--- config.mk ---
export PLATFORM = ihp-sg13g2
export DESIGN_NAME = ldpc_iter_ctrl
export DESIGN_NICKNAME = d
export VERILOG_FILES = /design/src/rtl/ldpc_ctrl_pkg.sv /design/src/rtl/ldpc_phase_timer.sv /design/src/rtl/ldpc_iter_ctrl.sv
export SDC_FILE = /design/constraint.sdc
export NUM_CORES = 1
export LEC_CHECK = 0
export BUFFER_PORTS_ARGS = -buffer_cell sg13g2_buf_2
export CORE_AREA = 22 22 105 108
export DETAILED_ROUTE_END_ITERATION = 12
export DIE_AREA = 0 0 127 130
export GPL_TIMING_DRIVEN = 1
export PLACE_DENSITY = 0.87
export SYNTH_ARGS = -nofsm -noshare
export SYNTH_HDL_FRONTEND = slang
export SYNTH_SLANG_ARGS = --single-unit
--- constraint.sdc ---
create_clock -name clk -period 2.55 [get_ports clk]
set_input_delay 0.3825 -clock clk [delete_from_list [all_inputs] [get_ports clk]]
set_output_delay 0.3825 -clock clk [all_outputs]
set_load 0.05 [all_outputs]
--- src/rtl/ldpc_ctrl_pkg.sv ---
// ldpc_ctrl_pkg
// Shared definitions for the LDPC iteration sequencer: the 4-bit binary
// state encoding and the default CN/VN phase lengths.
package ldpc_ctrl_pkg;

    // Default number of cycles each datapath phase stays enabled.
    localparam int DEF_CN_CYCLES = 16;
    localparam int DEF_VN_CYCLES = 16;

    // State encoding, 4-bit binary.
    localparam logic [3:0] ST_IDLE  = 4'd0;
    localparam logic [3:0] ST_LOAD  = 4'd1;
    localparam logic [3:0] ST_CN    = 4'd2;
    localparam logic [3:0] ST_VN    = 4'd3;
    localparam logic [3:0] ST_SREQ  = 4'd4;
    localparam logic [3:0] ST_SWAIT = 4'd5;
    localparam logic [3:0] ST_INC   = 4'd6;
    localparam logic [3:0] ST_CHECK = 4'd7;
    localparam logic [3:0] ST_FIN   = 4'd8;

    typedef enum logic [3:0] {
        IDLE  = ST_IDLE,
        LOAD  = ST_LOAD,
        CN    = ST_CN,
        VN    = ST_VN,
        SREQ  = ST_SREQ,
        SWAIT = ST_SWAIT,
        INC   = ST_INC,
        CHECK = ST_CHECK,
        FIN   = ST_FIN
    } ctrl_state_t;

endpackage

--- src/rtl/ldpc_phase_timer.sv ---
// ldpc_phase_timer
// Loadable down-counter timing the CN and VN phases. Loaded with
// (phase length - 1) on the cycle before a phase starts, then counts down
// and parks at zero.
// Ports:
//   clk      clock
//   rst      synchronous active-high reset
//   load     load load_val at the next clock edge
//   load_val value loaded into the counter
//   zero     counter is zero (last cycle of the current phase)
module ldpc_phase_timer #(
    parameter int PHASE_BITS = 8
) (
    input  logic                  clk,
    input  logic                  rst,
    input  logic                  load,
    input  logic [PHASE_BITS-1:0] load_val,
    output logic                  zero
);

    logic [PHASE_BITS-1:0] cnt;

    // NOTE: sequential state is written only with non-blocking assignments so
    // every flop samples pre-edge values regardless of process ordering.
    always_ff @(posedge clk) begin
        if (rst) begin
            cnt <= '0;
        end else if (load) begin
            cnt <= load_val;
        end else if (cnt != '0) begin
            cnt <= cnt - 1'b1;
        end
    end

    assign zero = (cnt == '0);

endmodule

--- src/rtl/ldpc_iter_ctrl.sv ---
// ldpc_iter_ctrl
// Iteration sequencer for the LDPC decoder. Each iteration runs the CN
// phase, the VN phase and a syndrome check; the decode ends on an all-zero
// syndrome (success), on reaching the iteration limit (fail) or on abort.
// Ports:
//   clk, rst        clock, synchronous active-high reset
//   start           begin a decode (accepted in IDLE only)
//   max_iter        iteration limit, sampled with start (0 treated as 1)
//   abort           end the current decode with a fail result
//   syndrome_zero   syndrome result, qualified by syn_valid
//   syn_valid       syndrome result valid
//   it_count        external iteration counter value
//   it_cnt_rst      iteration counter reset
//   it_cnt_en       iteration counter increment
//   it_stop_val     iteration counter stop value (latched limit)
//   cn_en, vn_en    CN / VN phase enables
//   syn_req         one-cycle syndrome evaluation request
//   busy            high in every state except IDLE
//   done            one-cycle end-of-decode pulse
//   success         decode result, held until the next accepted start
//   iters_used      iterations executed, held until the next accepted start
module ldpc_iter_ctrl
    import ldpc_ctrl_pkg::*;
#(
    parameter int COUNT_MAX_BITS = 10,
    parameter int CN_CYCLES      = DEF_CN_CYCLES,
    parameter int VN_CYCLES      = DEF_VN_CYCLES,
    parameter int PHASE_BITS     = 8
) (
    input  logic                      clk,
    input  logic                      rst,
    input  logic                      start,
    input  logic [COUNT_MAX_BITS-1:0] max_iter,
    input  logic                      abort,
    input  logic                      syndrome_zero,
    input  logic                      syn_valid,
    input  logic [COUNT_MAX_BITS-1:0] it_count,
    output logic                      it_cnt_rst,
    output logic                      it_cnt_en,
    output logic [COUNT_MAX_BITS-1:0] it_stop_val,
    output logic                      cn_en,
    output logic                      vn_en,
    output logic                      syn_req,
    output logic                      busy,
    output logic                      done,
    output logic                      success,
    output logic [COUNT_MAX_BITS-1:0] iters_used
);

    localparam logic [PHASE_BITS-1:0] CN_LOAD = PHASE_BITS'(CN_CYCLES - 1);
    localparam logic [PHASE_BITS-1:0] VN_LOAD = PHASE_BITS'(VN_CYCLES - 1);

    ctrl_state_t state, next_state;

    logic                      timer_load;
    logic [PHASE_BITS-1:0]     timer_val;
    logic                      timer_zero;
    logic                      take_start;
    logic                      end_now;
    logic                      end_success;
    logic [COUNT_MAX_BITS-1:0] end_iters;
    logic                      abortable;

    ldpc_phase_timer #(
        .PHASE_BITS(PHASE_BITS)
    ) u_phase_timer (
        .clk      (clk),
        .rst      (rst),
        .load     (timer_load),
        .load_val (timer_val),
        .zero     (timer_zero)
    );

    assign abortable = (state != IDLE) && (state != FIN);

    // NOTE: reset is synchronous; it is just another term of the clocked
    // process and only takes effect on a clock edge.
    always_ff @(posedge clk) begin
        if (rst) begin
            state <= IDLE;
        end else begin
            state <= next_state;
        end
    end

    // NOTE: every signal written here gets a default first, so no path leaves
    // one unassigned and no latch is inferred.
    always_comb begin
        next_state  = state;
        take_start  = 1'b0;
        end_now     = 1'b0;
        end_success = 1'b0;
        end_iters   = it_count;
        timer_load  = 1'b0;
        timer_val   = CN_LOAD;

        case (state)
            IDLE: begin
                if (start) begin
                    take_start = 1'b1;
                    next_state = LOAD;
                end
            end
            LOAD:  next_state = CN;
            CN:    if (timer_zero) next_state = VN;
            VN:    if (timer_zero) next_state = SREQ;
            // A syn_valid coinciding with the request belongs to no request.
            SREQ:  next_state = SWAIT;
            SWAIT: begin
                if (syn_valid) begin
                    if (syndrome_zero) begin
                        end_now     = 1'b1;
                        end_success = 1'b1;
                        // Counter has not yet counted the current iteration.
                        end_iters   = it_count + COUNT_MAX_BITS'(1);
                        next_state  = FIN;
                    end else begin
                        next_state = INC;
                    end
                end
            end
            INC:   next_state = CHECK;
            CHECK: begin
                if (it_count == it_stop_val) begin
                    end_now    = 1'b1;
                    next_state = FIN;
                end else begin
                    next_state = CN;
                end
            end
            FIN:     next_state = IDLE;
            default: next_state = IDLE;
        endcase

        // Abort overrides whatever the state decided, including a syndrome result.
        if (abort && abortable) begin
            end_now     = 1'b1;
            end_success = 1'b0;
            end_iters   = it_count;
            next_state  = FIN;
        end

        // Load the timer on the cycle before a phase starts so its first cycle
        // already sees (length - 1).
        if (next_state == CN && state != CN) begin
            timer_load = 1'b1;
            timer_val  = CN_LOAD;
        end else if (next_state == VN && state != VN) begin
            timer_load = 1'b1;
            timer_val  = VN_LOAD;
        end
    end

    // Outputs are registered decodes of the next state, so each strobe is high
    // exactly while the FSM sits in the matching state.
    always_ff @(posedge clk) begin
        if (rst) begin
            it_cnt_rst  <= 1'b0;
            it_cnt_en   <= 1'b0;
            it_stop_val <= '0;
            cn_en       <= 1'b0;
            vn_en       <= 1'b0;
            syn_req     <= 1'b0;
            busy        <= 1'b0;
            done        <= 1'b0;
            success     <= 1'b0;
            iters_used  <= '0;
        end else begin
            it_cnt_rst <= (next_state == LOAD);
            it_cnt_en  <= (next_state == INC);
            cn_en      <= (next_state == CN);
            vn_en      <= (next_state == VN);
            syn_req    <= (next_state == SREQ);
            busy       <= (next_state != IDLE);
            done       <= (next_state == FIN);
            if (take_start) begin
                it_stop_val <= (max_iter == '0) ? COUNT_MAX_BITS'(1) : max_iter;
                success     <= 1'b0;
                iters_used  <= '0;
            end else if (end_now) begin
                success    <= end_success;
                iters_used <= end_iters;
            end
        end
    end

endmodule

Yosys cells after proc, flatten, opt, wreduce, memory -nomap -nowiden

Index checks and enable logic that the tools add are counted.
W data, S select, Z words.

Register bits: 40
Output and inout port bits: 28
Word-level logic and storage cells: 71

Reduce and logical (&&, ||, !) cells: 13
Equality and inequality tests: 17
Add/subtract/negate cells: 2
Multiplexer cells: 26

Operators with widths:

| operator                | number |
|---|---|
| $mux W10                | 5 |
| $mux W4                 | 9 |
| $pmux W4 S8             | 1 |
| $eq A4 B3 Y1 const B    | 6 |
| $eq A4 B2 Y1 const B    | 4 |
| $add A10 B1 Y10 const B | 1 |
| $eq A10 B10 Y1          | 1 |
| $logic_not A10 Y1       | 1 |
| $mux W1                 | 10 |
| $eq A4 B1 Y1 const B    | 2 |
| $logic_not A8 Y1        | 1 |
| $ne A4 B2 Y1 const B    | 2 |
| $reduce_bool A4 Y1      | 2 |
| $reduce_bool A8 Y1      | 1 |
| $sub A8 B1 Y8 const B   | 1 |
| $eq A4 B4 Y1 const B    | 1 |
| $logic_and A1 B1 Y1     | 4 |
| $logic_not A4 Y1        | 1 |
| $ne A4 B4 Y1 const B    | 1 |
| $reduce_or A2 Y1        | 2 |
| $pmux W1 S2             | 1 |
| $reduce_bool A2 Y1      | 1 |

Logic depth before layout (Yosys ltp)

Gate-level depths: netlist (run 1).

Word-level depth: 9
Mapped depth: 8

By module

Synthesis (run 1) repeated with hierarchy kept, for this count alone.

Cells, all modules: 256
Area total of the unflattened synthesis: 4,116.7 um^2

Modules (own cells, without submodules):

| module           | instances | area an instance (um^2) | cells an instance |
|---|---|---|---|
| ldpc_iter_ctrl   | 1         | 3,305.8                 | 205 |
| ldpc_phase_timer | 1         | 810.9                   | 51 |

Least setup slack after synthesis (run 1)

No wires, ideal clock.

Path kind: reg-to-reg
Start point: register it_stop_val[8]
End point: register u_phase_timer.cnt[7]
Data arrival time: 1.197 ns
Cell stages (with the launch flop): 7
Slack: 1.218 ns
Required time: 2.415 ns
Setup time: 0.135 ns
Buffers on the path: 0
Path through: dfrbpq_1 xnor2_1 nand4_1 or4_1 and2_1 and4_2 nor4_2

Longest elaborated chain between the ends: 9
Elaborated cells on any way between the ends: 11
Classes of those cells: eq/ne: 3; mux: 5; reduce/logical: 3

RTL lines:

| what                                  | RTL line               | RTL |
|---|---|---|
| start, declared                       | ldpc_iter_ctrl.sv:40   | `output logic [COUNT_MAX_BITS-1:0] it_stop_val,` |
| start signal, assigned                | ldpc_iter_ctrl.sv:177  | `it_stop_val <= (max_iter == '0) ? COUNT_MAX_BITS'(1) : max_iter;` |
| $eq A10 B10 Y1 (*)                    | ldpc_iter_ctrl.sv:124  | `if (it_count == it_stop_val) begin` |
| $mux W4 (*)                           | ldpc_iter_ctrl.sv:124  |  |
| $pmux W4 S8 (*)                       | ldpc_iter_ctrl.sv:97   | `case (state)` |
| $mux W4 (*)                           | ldpc_iter_ctrl.sv:136  | `if (abort && abortable) begin` |
| $eq A4 B2 Y1                          | ldpc_iter_ctrl.sv:148  | `end else if (next_state == VN && state != VN) begin` |
| $logic_and A1 B1 Y1                   | ldpc_iter_ctrl.sv:148  |  |
| $mux W1                               | ldpc_iter_ctrl.sv:148  |  |
| $mux W1 (*)                           | ldpc_iter_ctrl.sv:145  | `if (next_state == CN && state != CN) begin` |
| $reduce_or A2 Y1 (no source line) (*) | n/a                    |  |
| end signal, assigned                  | ldpc_phase_timer.sv:29 | `cnt <= load_val;` |
| end signal, assigned                  | ldpc_phase_timer.sv:31 | `cnt <= cnt - 1'b1;` |
| end, declared                         | ldpc_phase_timer.sv:21 | `logic [PHASE_BITS-1:0] cnt;` |

Every way passes the cells marked *; elsewhere a longest branch is shown, timed or not.
A chain may end at the register's enable or synchronous reset.

Final worst setup path (run 1)

Start point: register state[0]
End point: register u_phase_timer.cnt[2]

Longest elaborated chain between the ends: 9
Elaborated cells on any way between the ends: 28
Classes of those cells: eq/ne: 12; mux: 9; reduce/logical: 7

RTL lines:

| what                                                | RTL line              | RTL |
|---|---|---|
| start, declared                                     | ldpc_iter_ctrl.sv:53  | `ctrl_state_t state, next_state;` |
| start signal, assigned                              | ldpc_iter_ctrl.sv:82  | `state <= next_state;` |
| branches (longest 7 deep; another with $pmux W4 S8) | n/a                   |  |
| $mux W1 (*)                                         | ldpc_iter_ctrl.sv:145 |  |
| $mux W4 or $reduce_bool A2 Y1 (tied branches)       | n/a                   |  |

Every way passes the cells marked *.

==> metrics.yaml, run 1 <==
route:
  dr_wl_metal4_um: 243
  drtPass1Iterations: 4
  wl_um: 7817
  drt-initial-drc-count: 98
  ant_nets: 0
  wire_per_inst_um: 22.27
  via_count: 1975
  metal3_length_um: 3013
  wl_metal2_um: 4546
  drc: 0
  top_signal_layer_used: "Metal5"
  avgViaCountPerCell: 5.627
die:
  fp.dieH_um: 130
  ios: 54
  dieArea_sq_um: 16510
  rows: 22
  die_w_um: 127
  start_util_pct: 57.37
  tap_cells: 0
  core_sq_um: 6866
critical_path:
  startpoint_type: "flip-flop"
  crit_required_ns: 2.64
  worst_setup_path_end_kind: "flip-flop"
  cpMaxStageDelayCell: "nand4_1"
  crit_fanout: 6
  setup.worst_path.class: "flip-flop to flip-flop"
  critPathMaxStageDelay_ns: 0.35
  cp.arrival_ns: 1.69
  cp_top_family: "simple AND/OR/NAND/NOR gates"
  path_buf_inv: 1
  cp_cell_sequence: "buf_1 > nand3b_1 > nor2_1 > a22oi_1 > o21ai_1 > nand4_1 > a21oi_1"
clocking:
  ctsHtreeMaxLevel: 3
  cts_root_buffer: "buf_4"
  clk_latency_ns: 0.23
  cts_tree: "built"
  cts_setup_buffers: 0
  post_cts_resized: 0
  clockBufferDepth: 2
  hold_buffers: 0
  cts_num_sinks: 39
  cts_made_buffers: 9
  clk_pin_slew_worst_paths_ns: 0.04
layout:
  area_delta_synth_final_pct: 22.62
  nFillCells: 358
  diodes: 0
  nets: 378
  drive_above_1_share_pct: 20.51
yosys:
  ys_seq_elements: 39
  ys_seq_area_share_pct: 48.50
  syn_area_per_cell_sq_um: 15.95
  synth-main-ff-cell: "dfrbpq_1"
  synth_area_leaders: "dfrbpq_1 49%, a21oi_1 6.7%, nand2_1 6.1%"
  yosys_warnings: 1
  synth_area_sq_um: 3939
  synth_area_leader_cell: "dfrbpq_1"
  synthCells: 247
  synth_top_area_share_pct: 48.50
  synth_cell_types: 30
sta:
  hold_viol: 0
  slew_headroom_pct: 79.18
  skew_ns: 0.005433
  tns_ns: 0
  period_needed_ns: 1.600
  drv_slew: 0
  finalCritPeriodShare_pct: 62.74
  drv_fanout: 0
  clock.fmax_mhz: 625.1
  rsz0062_at_grt: "no"
  worst_pin_slew_ns: 0.5220
  finalSetupViolCount: 0
grt:
  grt_max_degree: 9
  grt_overflow: 0
  grt_pass1_wl_um: 12350
  grt_usage_pct: 6.735
  grt_pass1_vias: 1973
  antenna_found_initial: 0
status:
  outcome: "complete, no violations"
power_and_ir_drop:
  p_total_mw: 1.778
  irDropWorstVdd_mv: 2.862
  powerDensity_nw_per_um2: 368.1
  p_leak_nw: 145.5
place:
  hpwl_um: 6338
  gp_congestion: 0.4933
  portBuffers: 53
hold_path:
  hp-class: "flip-flop to flip-flop"
run:
  maxCapViolCount: 0
-- sequential cells by signal, indices dropped and copies added, names as in the netlist --
signal	count
cn_en	1
iters_used	10
vn_en	1
success	1
it_cnt_rst	1
it_cnt_en	1
it_stop_val	10
syn_req	1
u_phase_timer.cnt	8
busy	1
state	4
-- worst paths after layout --
kind / to / startpoint / slack [ns] / cells after the start
min reg2reg: iters_used[1] / iters_used[1] / 0.30 / 2
max: u_phase_timer.cnt[2] / state[0] / 0.95 / 7
min: iters_used[1] / iters_used[1] / 0.30 / 2
max reg2reg: u_phase_timer.cnt[2] / state[0] / 0.95 / 7
-- cell families (layout without fill, tap and decap cells) --
| kind of cell | Yosys count | count (layout) | synth area share (%) |
|---|---|---|---|
| other | 1 | 39 | 0.1843 |
| AO/OA/AOI/OAI | 40 | 40 | 9.440 |
| XOR/XNOR | 21 | 21 | 7.739 |
| AND/OR/NAND/NOR | 132 | 132 | 31.28 |
| buffers and inverters | 14 | 80 | 2.856 |
| flip-flops | 39 | 39 | 48.50 |
-- routing by layer --
layer,track usage [%],vias to the layer above
Metal2,19.00,877
Metal3,9.047,47
Metal5,0,-
Metal1,-,1049
Metal4,0,2
-- through the flow --
| stage | hold slack, ns | util (%) | instances | setup slack, ns | area, sq um |
|---|---|---|---|---|---|
| 5_1_grt | 0.2987 | 70.35 | 351 | 0.8257 | 4830 |
| 4_1_cts | 0.2965 | 70.35 | 351 | 0.9797 | 4830 |
| 2_1_floorplan | 0.2887 | - | 285 | 1.218 | 4215 |
| 6_report | 0.2972 | 70.35 | 351 | 0.9502 | 4830 |
| 3_3_place_gp | 0.2821 | 68.37 | 341 | 1.007 | 4694 |
| 3_5_place_dp | 0.2834 | 68.37 | 341 | 0.9445 | 4694 |
-- where the power goes --
| part | internal [mW] | switching (mW) | total (mW) |
|---|---|---|---|
| combinational | 0.184 | 0.323 | 0.507 |
| sequential | 0.953 | 0.0532 | 1.01 |
| clock | 0.130 | 0.134 | 0.264 |
| total | 1.27 | 0.510 | 1.78 |
-- worst min-delay path, delay by kind of cell (launching register included) --
| family | cells | cell delay (ns) |
|---|---|---|
| AOI/OAI and AO/OA | 1 | 0.05 |
| and+or+nand+nor | 1 | 0.04 |
| DFF | 1 | 0.18 |
-- layout make-up --
class	instances	area [sq um]	area share, %
inverters	7	38.10	0.7889
flip-flops and latches	39	1911	39.56
repair buffers	63	553.4	11.46
tie cells	39	283.0	5.860
clock buffers	9	130.6	2.705
multi-input cells	193	1909	39.52
clock inverters	1	5.443	0.1127
-- layout by cell type, fill, tap and decap left out, types with 5 or more instances in the layout --
master / synthesis / final
a21oi_1: 29 / 29
and2_1: 10 / 10
buf_1: 5 / 10
buf_2: 0 / 53
buf_4: 1 / 9
dfrbpq_1: 39 / 39
inv_1: 7 / 8
nand2_1: 33 / 33
nand2b_1: 10 / 10
nand3_1: 10 / 10
nand4_1: 6 / 6
nor2_1: 19 / 19
nor2b_1: 5 / 5
nor3_1: 16 / 16
o21ai_1: 7 / 7
tiehi: 1 / 39
xnor2_1: 16 / 16
xor2_1: 5 / 5
-- Yosys cell counts, types with 3 or more instances --
cell type  instances
a21oi_1           29
nor3_1            16
nand2_1           33
and2_1            10
xnor2_1           16
buf_1              5
nor2_1            19
inv_1              7
dfrbpq_1          39
nand3_1           10
nor4_1             4
nand4_1            6
o21ai_1            7
xor2_1             5
nor4_2             4
nand2b_1          10
nor2b_1            5
or4_1              4
or2_1              4
a22oi_1            3
(Power assumes the default switching activity.)
==> run 2, diff against run 1 <==
- CORE_AREA: 22 22 105 108 -> 22 22 109 112
- DIE_AREA: 0 0 127 130 -> 0 0 131 134
- PLACE_DENSITY: 0.87 -> 0.8
- clock period: 2.55 -> 1.6 ns (I/O delays scaled with it)
==> run 2 against run 1 <==
Against the previous run: sequential cell count did not move; sequential power rose by 58%; first-iteration DRC count up 37%; die area increased by 6.3%; clock skew increased by 0.0034 ns; combinational power up 58%; maximum frequency is 12% higher; critical path type unchanged; largest cell class unchanged.
==> metrics.yaml, run 2 (synthesized netlist as in run 1, its figures left out) <==
sta:
  setup_ws_ns: 0.1722  # -0.7780 ns
  hold_viol: 0  # unchanged
  slew_headroom_pct: 87.02  # +7.8 points
  drv_fanout: 0  # unchanged
  period_needed_ns: 1.428  # -0.1720 ns
  drv_slew: 0  # unchanged
  finalSetupViolCount: 0  # unchanged
  worst_pin_slew_ns: 0.3255  # -0.1965 ns
  rsz0062_at_grt: "no"
  tns_ns: 0  # unchanged
  finalCritPeriodShare_pct: 89.23  # +26 points
  clock.fmax_mhz: 700.4  # +12%
  skew_ns: 0.008854  # +0.003421 ns
clocking:
  cts_made_buffers: 9  # unchanged
  clk_latency_ns: 0.23  # about the same
  post_cts_resized: 0  # unchanged
  cts_root_buffer: "buf_4"
  cts_setup_buffers: 0  # unchanged
  hold_buffers: 0  # unchanged
  cts_tree: "built"
  cts_num_sinks: 39  # unchanged
  ctsHtreeMaxLevel: 3  # unchanged
  clockBufferDepth: 2  # unchanged
  clk_pin_slew_worst_paths_ns: 0.04  # about the same
layout:
  final_cell_mix: "53 x buf_2, 39 x dfrbpq_1, 39 x tiehi"
  final_common_cell: "buf_2"
  finalNonFillerCells: 353  # +0.57%
  area_delta_synth_final_pct: 22.98
  utilization_pct: 64.14  # -6.2 points
  nets: 380  # +0.53%
  reg_top3: "it_stop_val: 10 flops, iters_used: 10 flops, u_phase_timer.cnt: 8 flops"
  diodes: 0  # unchanged
  drive_above_1_share_pct: 20.40  # -0.12 points
route:
  drc: 0  # unchanged
  avgViaCountPerCell: 5.581  # -0.82%
  ant_nets: 0  # unchanged
  drtPass1Iterations: 4  # unchanged
  wl_um: 7808  # -0.12%
  via_count: 1970  # -0.25%
  drt-initial-drc-count: 134  # +37%
  wire_per_inst_um: 22.12  # -0.68%
die:
  start_util_pct: 52.15  # -5.2 points
  fp.dieH_um: 134  # +3.1%
  tap_cells: 0  # unchanged
  rows: 23  # +4.5%
  ios: 54  # unchanged
  core_sq_um: 7553  # +10%
  dieArea_sq_um: 17550  # +6.3%
  die_w_um: 131  # +3.1%
grt:
  metal3_usage_pct: 8.781  # -0.27 points
  top_usage_layer: "Metal2"
  grt_pass1_vias: 2027  # +2.7%
  use_metal2_pct: 18.60  # -0.39 points
  grt_usage_pct: 6.533  # -0.20 points
  grt_pass1_wl_um: 12730  # +3.1%
  grt_overflow: 0  # unchanged
  grt_use_metal4_pct: 0.1630  # +0.16 points
  grt_max_degree: 9  # unchanged
  antenna_found_initial: 0  # unchanged
critical_path:
  worst_setup_path_end_kind: "flip-flop"
  critPathMaxStageDelay_ns: 0.28  # -0.07 ns
  cp_cell_sequence: "or4_2 > nor4_2 > a22oi_1 > and4_2 > nor3_1"
  cp.arrival_ns: 1.50  # -0.19 ns
  crit_fanout: 5  # -1
  crit_required_ns: 1.67  # -0.97 ns
  cpMaxStageDelayCell: "or4_2"
  cp_top_family: "simple AND/OR/NAND/NOR gates"
  path_buf_inv: 0  # -1
  startpoint_type: "flip-flop"
  setup.worst_path.class: "flip-flop to flip-flop"
power_and_ir_drop:
  irDropWorstVdd_mv: 5.577  # +95%
  p_total_mw: 2.816  # +58%
  p_leak_nw: 186.5  # +28%
  powerDensity_nw_per_um2: 581.2  # +58%
place:
  gp_congestion: 0.4979  # +0.93%
  dp_cells: 343  # +0.59%
  portBuffers: 53  # unchanged
  hpwl_um: 6486  # +2.3%
  place_ws_ns: 0.1575  # -0.7870 ns
hold_path:
  hp-class: "input pin to flip-flop"
status:
  outcome: "complete, no violations"
run:
  maxCapViolCount: 0  # unchanged
run 2: layout make-up:
cell class	count	area [sq um]
clock buffers	9	130.6
clock inverters	1	5.443
fillers	416	2709
inverters	7	38.10
multi-input cells	193	1909
flip-flops and latches	39	1911
tie cells	39	283.0
repair buffers	65	567.9
run 2: per-stage QoR:
step / area [sq um] / hold WS [ns]
finish: 4844 / 0.1788
global route: 4844 / 0.1665
CTS: 4844 / 0.1656
detailed placement: 4708 / 0.2912
global placement: 4708 / 0.2860
floorplan: 4215 / 0.2887
run 2: report_power, final:
group / switching (mW) / internal [mW] / total (mW)
registers: 0.0822 / 1.52 / 1.60
clock network: 0.206 / 0.208 / 0.413
logic: 0.505 / 0.295 / 0.800
run 2: path summary, 6_finish.rpt:
path,slack [ns],to,cells after the start,start
worst max-delay path,0.17,u_phase_timer.cnt[6],5,u_phase_timer.cnt[0]
worst min-delay path,0.18,u_phase_timer.cnt[7],2,rst
worst max register to register,0.17,u_phase_timer.cnt[6],5,u_phase_timer.cnt[0]
worst min register to register,0.30,iters_used[5],2,iters_used[5]
run 2: worst reg2reg max path: cells and delay by family, from the launching register on:
| family | cells | stage delay [ns] |
|---|---|---|
| flip-flops | 1 | 0.22 |
| AND/OR/NAND/NOR | 4 | 0.84 |
| AO/OA/AOI/OAI | 1 | 0.23 |
run 2: per-layer routing:
metal | wire (um) | share of wire, %
Metal4 | 272 | 3.5
Metal3 | 3031 | 39
Metal2 | 4503 | 58
Metal5 | 0 | 0
